## src/rtl/uart_pkg.sv

```systemverilog
`default_nettype none
// ---------------------------------------------------------------------------
// uart_pkg : shared state encoding and output-mux select codes for UART Tx
// Revision : 1.0
// ---------------------------------------------------------------------------
package uart_pkg;

  localparam int DATA_WIDTH_DEF = 8;

  typedef enum logic [2:0] {
    IDLE   = 3'd0,
    START  = 3'd1,
    DATA   = 3'd2,
    PARITY = 3'd3,
    STOP   = 3'd4
  } state_t;

  localparam logic [1:0] SEL_STOP  = 2'b00;
  localparam logic [1:0] SEL_START = 2'b01;
  localparam logic [1:0] SEL_DATA  = 2'b10;
  localparam logic [1:0] SEL_PAR   = 2'b11;

endpackage
`default_nettype wire

```

## src/rtl/uart_tx_ctrl_if.sv

```systemverilog
`default_nettype none
// ---------------------------------------------------------------------------
// uart_tx_ctrl_if : host request / Tx datapath strobes of the frame sequencer
// Revision : 1.0
// ---------------------------------------------------------------------------
interface uart_tx_ctrl_if;

  logic       Data_Valid;
  logic       PAR_EN;
  logic       Tick;
  logic       Load;
  logic       Ser_EN;
  logic [1:0] Mux_Sel;
  logic       Busy;
  logic       Done;

  modport master (
    output Data_Valid, PAR_EN, Tick,
    input  Load, Ser_EN, Mux_Sel, Busy, Done
  );

  modport slave (
    input  Data_Valid, PAR_EN, Tick,
    output Load, Ser_EN, Mux_Sel, Busy, Done
  );

endinterface
`default_nettype wire

```

## src/rtl/uart_tx_ctrl.sv

```systemverilog
`default_nettype none
// ---------------------------------------------------------------------------
// uart_tx_ctrl : UART Tx frame sequencer (start, data, parity, stop slots)
// Revision : 1.0
// ---------------------------------------------------------------------------
module uart_tx_ctrl
  import uart_pkg::*;
#(
  parameter int DATA_WIDTH = DATA_WIDTH_DEF,
  parameter int CNT_W      = 4
) (
  input  logic          CLK,
  input  logic          RST,
  uart_tx_ctrl_if.slave bus
);

  localparam logic [CNT_W-1:0] LAST_BIT = CNT_W'(DATA_WIDTH - 1);

  state_t           state, state_nxt;
  logic [CNT_W-1:0] bit_cnt, bit_cnt_nxt;
  logic             par_en_q, par_en_nxt;
  logic             done_q, done_nxt;
  logic             load;
  logic             ser_en;
  logic [1:0]       mux_sel;

  always_ff @(posedge CLK or posedge RST) begin
    if (RST) begin
      state    <= IDLE;
      bit_cnt  <= '0;
      par_en_q <= 1'b0;
      done_q   <= 1'b0;
    end else begin
      state    <= state_nxt;
      bit_cnt  <= bit_cnt_nxt;
      par_en_q <= par_en_nxt;
      done_q   <= done_nxt;
    end
  end

  always_comb begin
    state_nxt   = state;
    bit_cnt_nxt = bit_cnt;
    par_en_nxt  = par_en_q;
    done_nxt    = 1'b0;
    load        = 1'b0;
    ser_en      = 1'b0;
    case (state)
      IDLE: begin
        if (bus.Data_Valid) begin
          state_nxt  = START;
          load       = 1'b1;
          par_en_nxt = bus.PAR_EN;
        end
      end
      START: begin
        if (bus.Tick) begin
          state_nxt   = DATA;
          bit_cnt_nxt = '0;
        end
      end
      DATA: begin
        // The LSB is already presented by Load, so the last data slot needs no shift.
        if (bus.Tick) begin
          if (bit_cnt == LAST_BIT) begin
            state_nxt = par_en_q ? PARITY : STOP;
          end else begin
            bit_cnt_nxt = bit_cnt + 1'b1;
            ser_en      = 1'b1;
          end
        end
      end
      PARITY: begin
        if (bus.Tick) state_nxt = STOP;
      end
      STOP: begin
        if (bus.Tick) begin
          state_nxt = IDLE;
          done_nxt  = 1'b1;
        end
      end
      default: state_nxt = IDLE;
    endcase
  end

  always_comb begin
    mux_sel = SEL_STOP;
    case (state)
      START:   mux_sel = SEL_START;
      DATA:    mux_sel = SEL_DATA;
      PARITY:  mux_sel = SEL_PAR;
      default: mux_sel = SEL_STOP;
    endcase
  end

  assign bus.Load    = load;
  assign bus.Ser_EN  = ser_en;
  assign bus.Mux_Sel = mux_sel;
  assign bus.Busy    = (state != IDLE);
  assign bus.Done    = done_q;

endmodule
`default_nettype wire

```

## src/flat_wrapper.sv

```systemverilog
// flat-port wrapper written by rule: the top's interface ports become plain ports
module uart_tx_ctrl_flat import uart_pkg::*;
#(
  parameter int DATA_WIDTH = DATA_WIDTH_DEF,
  parameter int CNT_W      = 4
)
  (CLK, RST, bus_Data_Valid, bus_PAR_EN, bus_Tick, bus_Load, bus_Ser_EN, bus_Mux_Sel, bus_Busy, bus_Done);
  uart_tx_ctrl_if bus_i ();
  input  logic CLK;
  input  logic RST;
  input wire logic [$bits(bus_i.Data_Valid)-1:0] bus_Data_Valid;
  input wire logic [$bits(bus_i.PAR_EN)-1:0] bus_PAR_EN;
  input wire logic [$bits(bus_i.Tick)-1:0] bus_Tick;
  output wire logic [$bits(bus_i.Load)-1:0] bus_Load;
  output wire logic [$bits(bus_i.Ser_EN)-1:0] bus_Ser_EN;
  output wire logic [$bits(bus_i.Mux_Sel)-1:0] bus_Mux_Sel;
  output wire logic [$bits(bus_i.Busy)-1:0] bus_Busy;
  output wire logic [$bits(bus_i.Done)-1:0] bus_Done;
  assign bus_i.Data_Valid = bus_Data_Valid;
  assign bus_i.PAR_EN = bus_PAR_EN;
  assign bus_i.Tick = bus_Tick;
  assign bus_Load = bus_i.Load;
  assign bus_Ser_EN = bus_i.Ser_EN;
  assign bus_Mux_Sel = bus_i.Mux_Sel;
  assign bus_Busy = bus_i.Busy;
  assign bus_Done = bus_i.Done;
  uart_tx_ctrl #(.DATA_WIDTH(DATA_WIDTH), .CNT_W(CNT_W)) u_core (.CLK(CLK), .RST(RST), .bus(bus_i));
endmodule
```

## config.mk

```make
export PLATFORM = ihp-sg13g2
export DESIGN_NAME = uart_tx_ctrl_flat
export DESIGN_NICKNAME = d
export VERILOG_FILES = /design/src/rtl/uart_pkg.sv /design/src/rtl/uart_tx_ctrl_if.sv /design/src/rtl/uart_tx_ctrl.sv /design/src/flat_wrapper.sv
export SDC_FILE = /design/constraint.sdc
export NUM_CORES = 1
export LEC_CHECK = 0
export ABC_AREA = 1
export BUFFER_PORTS_ARGS = -buffer_cell sg13g2_buf_2
export CAP_MARGIN = 25
export CORE_AREA = 30 30 93 96
export DETAILED_ROUTE_END_ITERATION = 10
export DIE_AREA = 0 0 123 126
export GPL_ROUTABILITY_DRIVEN = 0
export PLACE_DENSITY_LB_ADDON = 0.1
export SYNTH_ARGS = -nofsm -noshare
export SYNTH_HDL_FRONTEND = slang
export SYNTH_SLANG_ARGS = --single-unit
```

## constraint.sdc

```tcl
create_clock -name CLK -period 0.9 [get_ports CLK]
set_input_delay 0.135 -clock CLK [delete_from_list [all_inputs] [get_ports CLK]]
set_output_delay 0.135 -clock CLK [all_outputs]
set_load 0.01 [all_outputs]
```

---- After elaboration in Yosys (flattened, before gate mapping) ----
Index checks and enable logic that the tools add are counted.
operators by class
  add/subtract/negate cells ............... 1
  multipliers ............................. 0
  divide/modulo/power cells ............... 0
  $lt $le $gt $ge ......................... 0
  eq/ne operators ......................... 12
  shift operators ......................... 0
  mux-type cells .......................... 20
  bitwise operators ....................... 0
  reductions and logical operators ........ 6
operator list
  kind                                                                     count
  3-bit two-way mux                                                        7
  3-bit case mux with 5 select lines                                       1
  4-bit two-way mux                                                        3
  2-bit inequality test, second input constant                             6
  4-bit case mux with 2 select lines                                       1
  1-bit two-way mux                                                        7
  3-bit by 2-bit equality test with 1-bit output, second input constant    2
  2-bit case mux with 3 select lines                                       1
  6-bit AND reduction                                                      1
  4-bit by 1-bit adder with 4-bit output, second input constant            1
  4-bit by 3-bit equality test with 1-bit output, second input constant    1
  4-bit AND reduction                                                      1
  3-bit by 1-bit equality test with 1-bit output, second input constant    1
  3-bit equality test, second input constant                               1
  3-bit zero test                                                          1
  3-bit nonzero test                                                       1
  2-bit by 1-bit inequality test with 1-bit output, second input constant  1
  2-bit AND reduction                                                      1
  2-bit nonzero test                                                       1
storage, ports and cells
  register bits after elaboration ......... 9
  bits in latches ......................... 0
  RAM bits ................................ 0
  bits in read-only memories .............. 0
  bits of input ports ..................... 5
  output and inout bits ................... 6
  logic and storage cells ................. 43
  memories ................................ 0

---- Logic depth before layout (Yosys ltp) ----
Gate-level depths: netlist of run 1.
  depth after elaboration ................. 4
  mapped depth ............................ 7
  gate-level depth less buffers ........... 7

---- Worst setup path after synthesis of run 1 ----
OpenSTA, ideal clock, no wires.
  path kind ............................... reg2reg
  start point ............................. reg u_core.state[1]
  end point ............................... reg u_core.state[2]
  setup time .............................. 0.118 ns
  arrival time ............................ 0.736 ns
  required time ........................... 0.782 ns
  setup slack ............................. 0.046 ns
  cell stages (with the launch flop) ...... 8
  buffers on the path ..................... 0
  period minus slack after synthesis ...... 0.854 ns
  cells stage by stage .................... dfrbpq_1 > nor2_1 > nand2_1 > nand2_1 > nand3_1 > nand2_1 > nand2_1 > nand2_1
on the way
  cells in the longest elaborated chain, start to end .. 3
  elaborated cells on any way between the ends .. 13
  those cells by class .................... eq/ne (10); mux (1); reduce/logical (2)
RTL lines
  element                                                                                                            RTL line            source
  from (decl)                                                                                                        uart_tx_ctrl.sv:19  state_t state, state_nxt;
  from (signal assigned)                                                                                             uart_tx_ctrl.sv:34  state <= state_nxt;
  3-bit by 2-bit equality test with 1-bit output, or another cell as far along                                       uart_tx_ctrl.sv:48  case (state)
  2-bit by 1-bit inequality test with 1-bit output (no source line) / 2-bit inequality test (equally long branches)  -
  6-bit AND reduction (no source line)                                                                               -
Several ways; a longest one is shown, not always the timed one.
A chain may end at the register's enable or synchronous reset.

---- Final worst setup path of run 1 ----
  start point ............................. reg u_core.state[1]
  end point ............................... reg u_core.state[1]
The elaborated chain is that of the path after synthesis.

==> qor.yml, run 1 <==
synthesis:
  netlist.area_leader.share_pct: 45.9
  synth_area_leader_cell: "dfrbpq_1"
  synth.area.top_cells: "dfrbpq_1 46%, nand2_1 16%, nand3_1 9.5%"
  synth_xor_xnor_area_share_pct: 0
  synth_seq_cells: 9
  ys_seq_area_share_pct: 45.9
  yosys.area_share.simple_pct: 40.1
  ys_warn_count: 1
  syn_nets: 79
  synth_cell_types: 14
  yosys-mux-area-fraction_pct: 1.89
  syn_area_um2: 960
  syn_area_per_cell_um2: 13.0
  netlist_instances: 74
  synth_comb_area_leader: "simple AND/OR/NAND/NOR gates"
  synth_compound_area_share_pct: 4.73
worst_setup_path:
  worstPathRequired_ns: 0.94
  r2r_cells: 7
  arrival_ns: 0.95
  critPathLaunchType: "flop"
  critPathMaxFanout: 5
  cp-end-kind: "flop"
  critPathKind: "reg -> reg"
cells_and_area:
  utilization_pct: 36.0
  nNetsFinal: 130
  stdcell_count: 124
  diodes: 0
  final_cell_mix: "26 x buf_1, 21 x buf_2, 13 x nand2_1"
  area_growth_pct: 50.5
  drive_gt1_share_pct: 37.9
  final_common_cell: "buf_1"
pwr:
  switchingPower_mw: 0.637
  p_leak_nw: 165
  peakVddDrop_v: 0.00346
  internal_power_mw: 1.27
  swShare_pct: 33.5
  pwr-share-clk_pct: 8.7
  seqPwrFrac_pct: 41.8
  combPwrFrac_pct: 49.6
  p_total_mw: 1.90
  p_per_area_nw_per_um2: 1320
clock_tree:
  clock-sinks: 9
  cts_max_level: 1
  postCtsHoldBufs: 0
  ctsRootBufferMaster: "buf_2"
  cts_buffers: 3
  clk_pin_slew_ns: 0.06
  clk_latency_ns: 0.16
  cts_tree: "built"
  clockBufferDepth: 2
routing:
  drt_iter0_drc: 26
  wl_metal3_um: 1030
  ant_nets: 0
  vias_per_cell: 4.90
  post-route-drc-count: 0
  num_vias: 608
  wl_metal4_um: 23
  postRouteWirelength_um: 2400
  wl_metal2_um: 1350
  firstDrtPassIters: 4
  routedWlPerCell_um: 19.4
sta:
  clock_skew_ns: 0.00769
  slew_headroom_pct: 93.1
  holdWs_ns: 0.155
  tightest_slew_ns: 0.173
  hold_viol: 0
  rsz0062_at_grt: "yes"
  drv_fanout: 0
  slew_viol_final: 0
  setup_viol: 5
  max_freq_mhz: 1100
  fin_crit_ns: 0.908
  setup_ws_ns: -0.00755
  min_period_over_period_pct: 101
global_routing:
  antenna_found_initial: 0
  grt_pass1_vias: 597
  grt_max_degree: 6
  grt_pass1_wl_um: 3740
  grt_use_total_pct: 2.19
  grt_overflow: 0
placed_design:
  dp_hpwl_um: 1670
  dp_worst_setup_slack_ns: -0.0415
  portBuffers: 10
  dp_cells: 99
status:
  violations: "negative setup slack"
  outcome: "complete, but fails checks"
die:
  row_count: 17
  die_area_um2: 15500
  dieWidth_um: 123
  die_h_um: 126
  nWellTaps: 0
  coreArea_um2: 4010
  start_util_pct: 23.9
  pin_count: 11
min_path:
  min_path_type: "in -> reg"
  min_path_cells: 2
job:
  drv_cap: 0
## sequential cells by signal, indices dropped and copies added (netlist names)
register / flops
u_core.bit_cnt: 4
u_core.state: 3
u_core.par_en_q: 1
u_core.bus.Done: 1
## per-layer routing
layer | GRT usage [%] | up-vias | part of all wire (%)
Metal1 | - | 339 | -
Metal2 | 5.59 | 261 | 56
Metal3 | 3.44 | 8 | 43
Metal4 | 0 | 0 | 0.96
Metal5 | 0 | - | 0
## final cells by class
type                    count  area, µm²
clock buffers               3       27.2
inverters                  12       76.2
fillers                   280       2570
multi-input cells          53        495
repair buffers             46        390
flip-flops and latches      9        450
clock inverters             1       5.44
## worst paths after layout
kind                       slack (ns)               from                 to
max reg2reg                    -0.008    u_core.state[1]    u_core.state[1]
max                            -0.008    u_core.state[1]    u_core.state[1]
max in group asynchronous        0.46                RST  u_core.bit_cnt[3]
min in group asynchronous        0.28                RST    u_core.state[0]
min reg2reg                      0.34  u_core.bit_cnt[3]  u_core.bit_cnt[3]
min                              0.15         bus_PAR_EN    u_core.par_en_q
## kinds of logic (layout without fill, tap and decap cells)
| kind of cell | Yosys count | count (layout) |
|---|---|---|
| buf+inv | 12 | 62 |
| simple gates | 47 | 47 |
| mux | 1 | 1 |
| flops | 9 | 9 |
| compound gates | 5 | 5 |
## power by group through the flow
| stage | Sequential, mW | Combinational (mW) | Clock, mW |
|---|---|---|---|
| after floorplan | 0.786 | 0.364 | 0 |
| after global placement | 0.795 | 0.654 | 0 |
| after detailed placement | 0.794 | 0.644 | 0 |
| after CTS | 0.791 | 0.836 | 0.167 |
| after global routing | 0.804 | 1.06 | 0.181 |
| final | 0.795 | 0.943 | 0.165 |
## critical path, stage by stage, from the launching register on
cell and delay, ns:
dfrbpq_2 0.22, nor2_2 0.08, nand3_1 0.11, buf_1 0.09, nand3_1 0.09, buf_1 0.09, nand3_1 0.07, nand2_1 0.05
## synthesized netlist by cell type
master     n
nand2_1   21
inv_1     11
nand3_1   10
dfrbpq_1   9
nor2_1     7
nor3_1     3
o21ai_1    3
a21oi_1    2
nand2_2    2
nand2b_1   2
and3_1     1
inv_4      1
mux2_1     1
nor2_2     1
## metrics by stage
step / setup TNS (ns) / instance area [µm²]
2_1_floorplan: 0 / 960
3_3_place_gp: -0.124 / 1170
3_5_place_dp: -0.192 / 1170
4_1_cts: -0.0369 / 1370
5_1_grt: -0.674 / 1440
6_report: -0.0129 / 1440
## timing repair
item | in CTS | in global routing
setup buffers | 16 | 7
pin swaps | 7 | 7
setup endpoints to repair | 9 | 12
gates resized for setup | 13 | 15
No activity file was read; power rests on OpenSTA's default activity.
==> inputs of run 2 (changes only) <==
CTS_CLUSTER_DIAMETER = 120   (was default)
clock period = 1.05 ns   (was 0.9 ns; I/O delays follow)
==> run 2 against run 1 <==
The run now ends clean; design area shrank 19%; total power shrank 29%; sequential power is 14% lower; worst hold slack improved by 0.035 ns; utilization decreased by 6.8 points; first-iteration DRC count decreased by 38%; register-to-register slack better by 0.09 ns; die area stayed put; largest power group is now sequential cells; critical path depth down 2; via count fell by 18%; largest cell class unchanged.
==> qor.yml, run 2 (synthesis results as in run 1) <==
sta:
  clock_skew_ns: 0.00319  # was 0.00769 ns
  rsz0062_at_grt: "yes"  # unchanged
  slew_viol_final: 0  # unchanged
  slew_headroom_pct: 92.1  # was 93.1%
  fin_crit_ns: 0.987
  hold_viol: 0  # unchanged
  max_freq_mhz: 1010
  drv_fanout: 0  # unchanged
  setup_tns_ns: 0  # was -0.0129 ns
  setup_ws_ns: 0.0633  # was -0.00755 ns
  holdWs_ns: 0.189  # was 0.155 ns
  tightest_slew_ns: 0.198  # was 0.173 ns
  setup_viol: 0  # was 5
  min_period_over_period_pct: 94.0
routing:
  vias_per_cell: 5.15  # was 4.90
  num_vias: 500  # was 608
  firstDrtPassIters: 3  # was 4
  routedWlPerCell_um: 20.5  # was 19.4 µm
  post-route-drc-count: 0  # unchanged
  ant_nets: 0  # unchanged
  postRouteWirelength_um: 1990  # was 2400 µm
  drt_iter0_drc: 16  # was 26
cells_and_area:
  utilization_pct: 29.2  # was 36.0%
  final_common_cell: "nand2_1"  # was buf_1
  final_cell_mix: "19 x nand2_1, 13 x buf_2, 12 x inv_1"  # was 26 x buf_1, 21 x buf_2, 13 x nand2_1
  diodes: 0  # unchanged
  largestRegisters: "u_core.bit_cnt (4), u_core.state (3)"  # unchanged
  top_register: "u_core.bit_cnt"  # unchanged
  largest_register_ffs: 4  # unchanged
  nNetsFinal: 103  # was 130
  drive_gt1_share_pct: 24.7  # was 37.9%
  area_growth_pct: 22.1  # was 50.5%
worst_setup_path:
  critPathMaxStageDelay_ns: 0.22  # about the same
  critPathLaunchType: "flop"  # unchanged
  worstPathRequired_ns: 0.89  # was 0.94 ns
  cp_cell_sequence: "nor2_1 -> nand3_1 -> buf_1 -> inv_1 -> buf_2"  # was nor2_2 -> nand3_1 -> buf_1 -> nand3_1 -> buf_1 -> nand3_1 -> nand2_1
  cp-end-kind: "primary output"  # was flop
  critPathMaxFanout: 6  # was 5
  arrival_ns: 0.83  # was 0.95 ns
  startpoint: "u_core.state[1]"  # unchanged
  r2r-start: "u_core.bit_cnt[0]"  # was u_core.state[1]
  cpMaxStageDelayCell: "dfrbpq_2"  # unchanged
  critPathKind: "reg -> out"  # was reg -> reg
clock_tree:
  clock-sinks: 9  # unchanged
  clk_latency_ns: 0.16  # about the same
  cts_tree: "built"  # unchanged
  clk_pin_slew_ns: 0.06  # about the same
  ctsRootBufferMaster: "buf_2"  # unchanged
  cts_max_level: 1  # unchanged
  cts_buffers: 3  # unchanged
  clockBufferDepth: 2  # unchanged
  postCtsHoldBufs: 0  # unchanged
die:
  pin_count: 11  # unchanged
  row_count: 17  # unchanged
  start_util_pct: 23.9  # unchanged
  nWellTaps: 0  # unchanged
  dieWidth_um: 123  # unchanged
  coreArea_um2: 4010  # unchanged
  die_h_um: 126  # unchanged
  die_area_um2: 15500  # unchanged
min_path:
  min_from: "bus_PAR_EN"  # unchanged
  min_path_type: "in -> reg"  # unchanged
pwr:
  p_total_mw: 1.34  # was 1.90 mW
  p_per_area_nw_per_um2: 1150  # was 1320 nW/µm²
  peakVddDrop_v: 0.0130  # was 0.00346 V
  p_leak_nw: 177  # was 165 nW
global_routing:
  grt_max_degree: 8  # was 6
  antenna_found_initial: 0  # unchanged
  grt_overflow: 0  # unchanged
  grt_pass1_wl_um: 2990  # was 3740 µm
  grt_pass1_vias: 488  # was 597
  grt_use_total_pct: 1.77  # was 2.19%
job:
  drv_cap: 0  # unchanged
placed_design:
  dp_hpwl_um: 1560  # was 1670 µm
  dp_worst_setup_slack_ns: 0.0657  # was -0.0415 ns
  portBuffers: 10  # unchanged
status:
  outcome: "finished, final reports clean"  # was complete, but fails checks
[run 2: layer usage]
metal	track usage, %	routed length [µm]
Metal4	0	12
Metal5	0	0
Metal2	4.45	1070
Metal3	2.81	903
[run 2: layout make-up]
class	instances	area, µm²
Multi-Input combinational cell	53	459
Fill cell	298	2840
Clock buffer	3	27.2
Clock inverter	1	5.44
Timing Repair Buffer	19	163
Inverter	12	70.8
Sequential cell	9	446
[run 2: where the power goes]
group | switching [mW] | total, mW | internal [mW]
clock | 0.0746 | 0.134 | 0.0596
sequential | 0.0723 | 0.687 | 0.614
combinational | 0.286 | 0.523 | 0.238
total | 0.433 | 1.34 | 0.912
[run 2: worst max-delay path: cells and delay by family, from the launching register on]
kind,cells,cell delay [ns]
flops,1,0.22
buf+inv,3,0.22
simple gates,2,0.23
[run 2: metrics by stage]
step | instances | instance area (µm²)
CTS | 93 | 1120
finish | 97 | 1170
global route | 97 | 1170
detailed placement | 88 | 1080
floorplan | 74 | 960
global placement | 88 | 1080
[run 2: final timing paths]
| kind | cells after the start | slack [ns] | to |
|---|---|---|---|
| setup / recovery | 5 | 0.06 | bus_Load |
| hold / removal | 2 | 0.19 | u_core.par_en_q |
| setup reg to reg | 8 | 0.08 | u_core.bit_cnt[0] |
| hold reg to reg | 2 | 0.33 | u_core.bit_cnt[3] |
| max in group asynchronous | 3 | 0.55 | u_core.bus.Done |
| min in group asynchronous | 2 | 0.36 | u_core.state[0] |
[run 2: what timing repair did]
action                     4_1_cts  5_1_grt
gates resized for setup          1        5
setup endpoints to repair        1        8
pin swaps                        1        2
setup buffers                    1        4
==> inputs of run 3 (changes only) <==
SETUP_SLACK_MARGIN = 0.4   (was default)
==> run 3 against run 2 <==
Sequential share of layout area down 6.8 points; design area up 23%; final cell count up 24%; worst hold slack worse by 0.011 ns; critical path type unchanged; largest cell class unchanged; largest power group is now combinational cells.
==> qor.yml, run 3 (synthesis results as in run 1) <==
sta:
  max_freq_mhz: 1060  # was 1010 MHz
  slew_headroom_pct: 90.7  # was 92.1%
  rsz0062_at_grt: "yes"  # unchanged
  hold_viol: 0  # unchanged
  clock_skew_ns: 0.00783  # was 0.00319 ns
  tightest_slew_ns: 0.233  # was 0.198 ns
  fin_crit_ns: 0.943  # was 0.987 ns
  slew_viol_final: 0  # unchanged
  drv_fanout: 0  # unchanged
  setup_tns_ns: 0  # unchanged
  setup_viol: 0  # unchanged
  min_period_over_period_pct: 89.8  # was 94.0%
min_path:
  min_from: "bus_PAR_EN"  # unchanged
  min_path_type: "in -> reg"  # unchanged
worst_setup_path:
  startpoint: "u_core.state[1]"  # unchanged
  arrival_ns: 0.79  # was 0.83 ns
  critPathMaxFanout: 4  # was 6
  critPathLaunchType: "flop"  # unchanged
  r2r-start: "u_core.state[1]"  # was u_core.bit_cnt[0]
  cp_cell_sequence: "nor2_2 -> nand3_1 -> buf_2 -> inv_2 -> buf_8"  # was nor2_1 -> nand3_1 -> buf_1 -> inv_1 -> buf_2
  critPathMaxStageDelay_ns: 0.22  # about the same
  cpMaxStageDelayCell: "dfrbpq_2"  # unchanged
  worstPathRequired_ns: 0.89  # about the same
  rrSetupSlack_ns: 0.11  # was 0.08 ns
  cp-end-kind: "primary output"  # unchanged
  critPathKind: "reg -> out"  # unchanged
die:
  coreArea_um2: 4010  # unchanged
  die_h_um: 126  # unchanged
  start_util_pct: 23.9  # unchanged
  dieWidth_um: 123  # unchanged
  nWellTaps: 0  # unchanged
  row_count: 17  # unchanged
  pin_count: 11  # unchanged
  die_area_um2: 15500  # unchanged
pwr:
  p_per_area_nw_per_um2: 1130  # was 1150 nW/µm²
  peakVddDrop_v: 0.0116  # was 0.0130 V
  p_total_mw: 1.62  # was 1.34 mW
  p_leak_nw: 164  # was 177 nW
clock_tree:
  clock-sinks: 9  # unchanged
  cts_tree: "built"  # unchanged
  cts_buffers: 3  # unchanged
  clockBufferDepth: 2  # unchanged
  ctsRootBufferMaster: "buf_2"  # unchanged
  clk_latency_ns: 0.16  # about the same
  clk_pin_slew_ns: 0.06  # about the same
  cts_max_level: 1  # unchanged
status:
  outcome: "finished, final reports clean"  # unchanged
cells_and_area:
  drive_gt1_share_pct: 38.3  # was 24.7%
  nNetsFinal: 126  # was 103
  top_register: "u_core.bit_cnt"  # unchanged
  area_growth_pct: 50.3  # was 22.1%
  largest_register_ffs: 4  # unchanged
  final_cell_mix: "27 x buf_1, 15 x buf_2, 13 x nand2_2"  # was 19 x nand2_1, 13 x buf_2, 12 x inv_1
  stdcell_count: 120  # was 97
  stdcell_area_um2: 1440  # was 1170 µm²
  diodes: 0  # unchanged
  final_common_cell: "buf_1"  # was nand2_1
  largestRegisters: "u_core.bit_cnt (4), u_core.state (3)"  # unchanged
placed_design:
  postPlaceCellArea_um2: 1080  # unchanged
  dp_cells: 86  # was 88
  portBuffers: 10  # unchanged
  dp_hpwl_um: 1570  # was 1560 µm
routing:
  drt_iter0_drc: 19  # was 16
  vias_per_cell: 5.01  # was 5.15
  top_layer: "Metal4"  # unchanged
  wl_metal2_um: 1380  # was 1070 µm
  ant_nets: 0  # unchanged
  wl_metal3_um: 1020  # was 903 µm
  routedWlPerCell_um: 20.5  # about the same
  num_vias: 601  # was 500
  post-route-drc-count: 0  # unchanged
  postRouteWirelength_um: 2460  # was 1990 µm
  wl_metal4_um: 63  # was 12 µm
  firstDrtPassIters: 4  # was 3
global_routing:
  grt_pass1_wl_um: 3620  # was 2990 µm
  grt_overflow: 0  # unchanged
  grt_use_total_pct: 2.16  # was 1.77%
  grt_pass1_vias: 584  # was 488
  antenna_found_initial: 0  # unchanged
  grt_max_degree: 9  # was 8
job:
  drv_cap: 0  # unchanged
run 3: changes by cell type in the layout (fill, tap and decap cells not counted), sizes merged:
| cell | before | now |
|---|---|---|
| buf | 22 | 45 |
run 3: worst paths after layout:
check | endpoint | cells after the start
min in group asynchronous | u_core.bit_cnt[0] | 2
worst min-delay path | u_core.par_en_q | 2
worst min register to register | u_core.bit_cnt[2] | 2
worst max register to register | u_core.bus.Done | 8
worst max-delay path | bus_Load | 5
max in group asynchronous | u_core.state[2] | 3
run 3: final cells by class:
cell class | instances | area [µm²]
Fill cell | 284 | 2570
Clock buffer | 3 | 27.2
Multi-Input combinational cell | 53 | 517
Timing Repair Buffer | 42 | 367
Sequential cell | 9 | 452
Inverter | 12 | 74.4
Clock inverter | 1 | 5.44
run 3: worst max-delay path: cells and delay by family, from the launching register on:
kind / cells / cell delay [ns]
buffers and inverters: 3 / 0.19
AND/OR/NAND/NOR: 2 / 0.20
flip-flops: 1 / 0.22
run 3: metal layers:
layer | vias to the layer above | global-route usage [%]
Metal2 | 256 | 5.44
Metal4 | 0 | 0
Metal5 | - | 0
Metal1 | 332 | -
Metal3 | 13 | 3.47
run 3: what timing repair did:
action,CTS,global route
hold buffers,0,0
pin swaps,9,5
hold endpoints to repair,0,0
endpoints found under the setup margin,13,14
resized for setup,10,15
setup buffers,22,8
run 3: where the power goes:
group,total [mW],switching [mW],internal [mW]
sequential,0.681,0.0627,0.618
combinational,0.804,0.404,0.401
clock,0.139,0.0791,0.0598
run 3: metrics by stage:
step                      setup slack, ns  hold WS [ns]  util, %
after detailed placement           0.0747         0.316     26.9
after CTS                           0.108         0.169     32.8
after global placement             0.0659         0.317     26.9
after floorplan                     0.227         0.256        -
final                               0.107         0.178     36.0
after global routing               0.0308         0.161     36.0
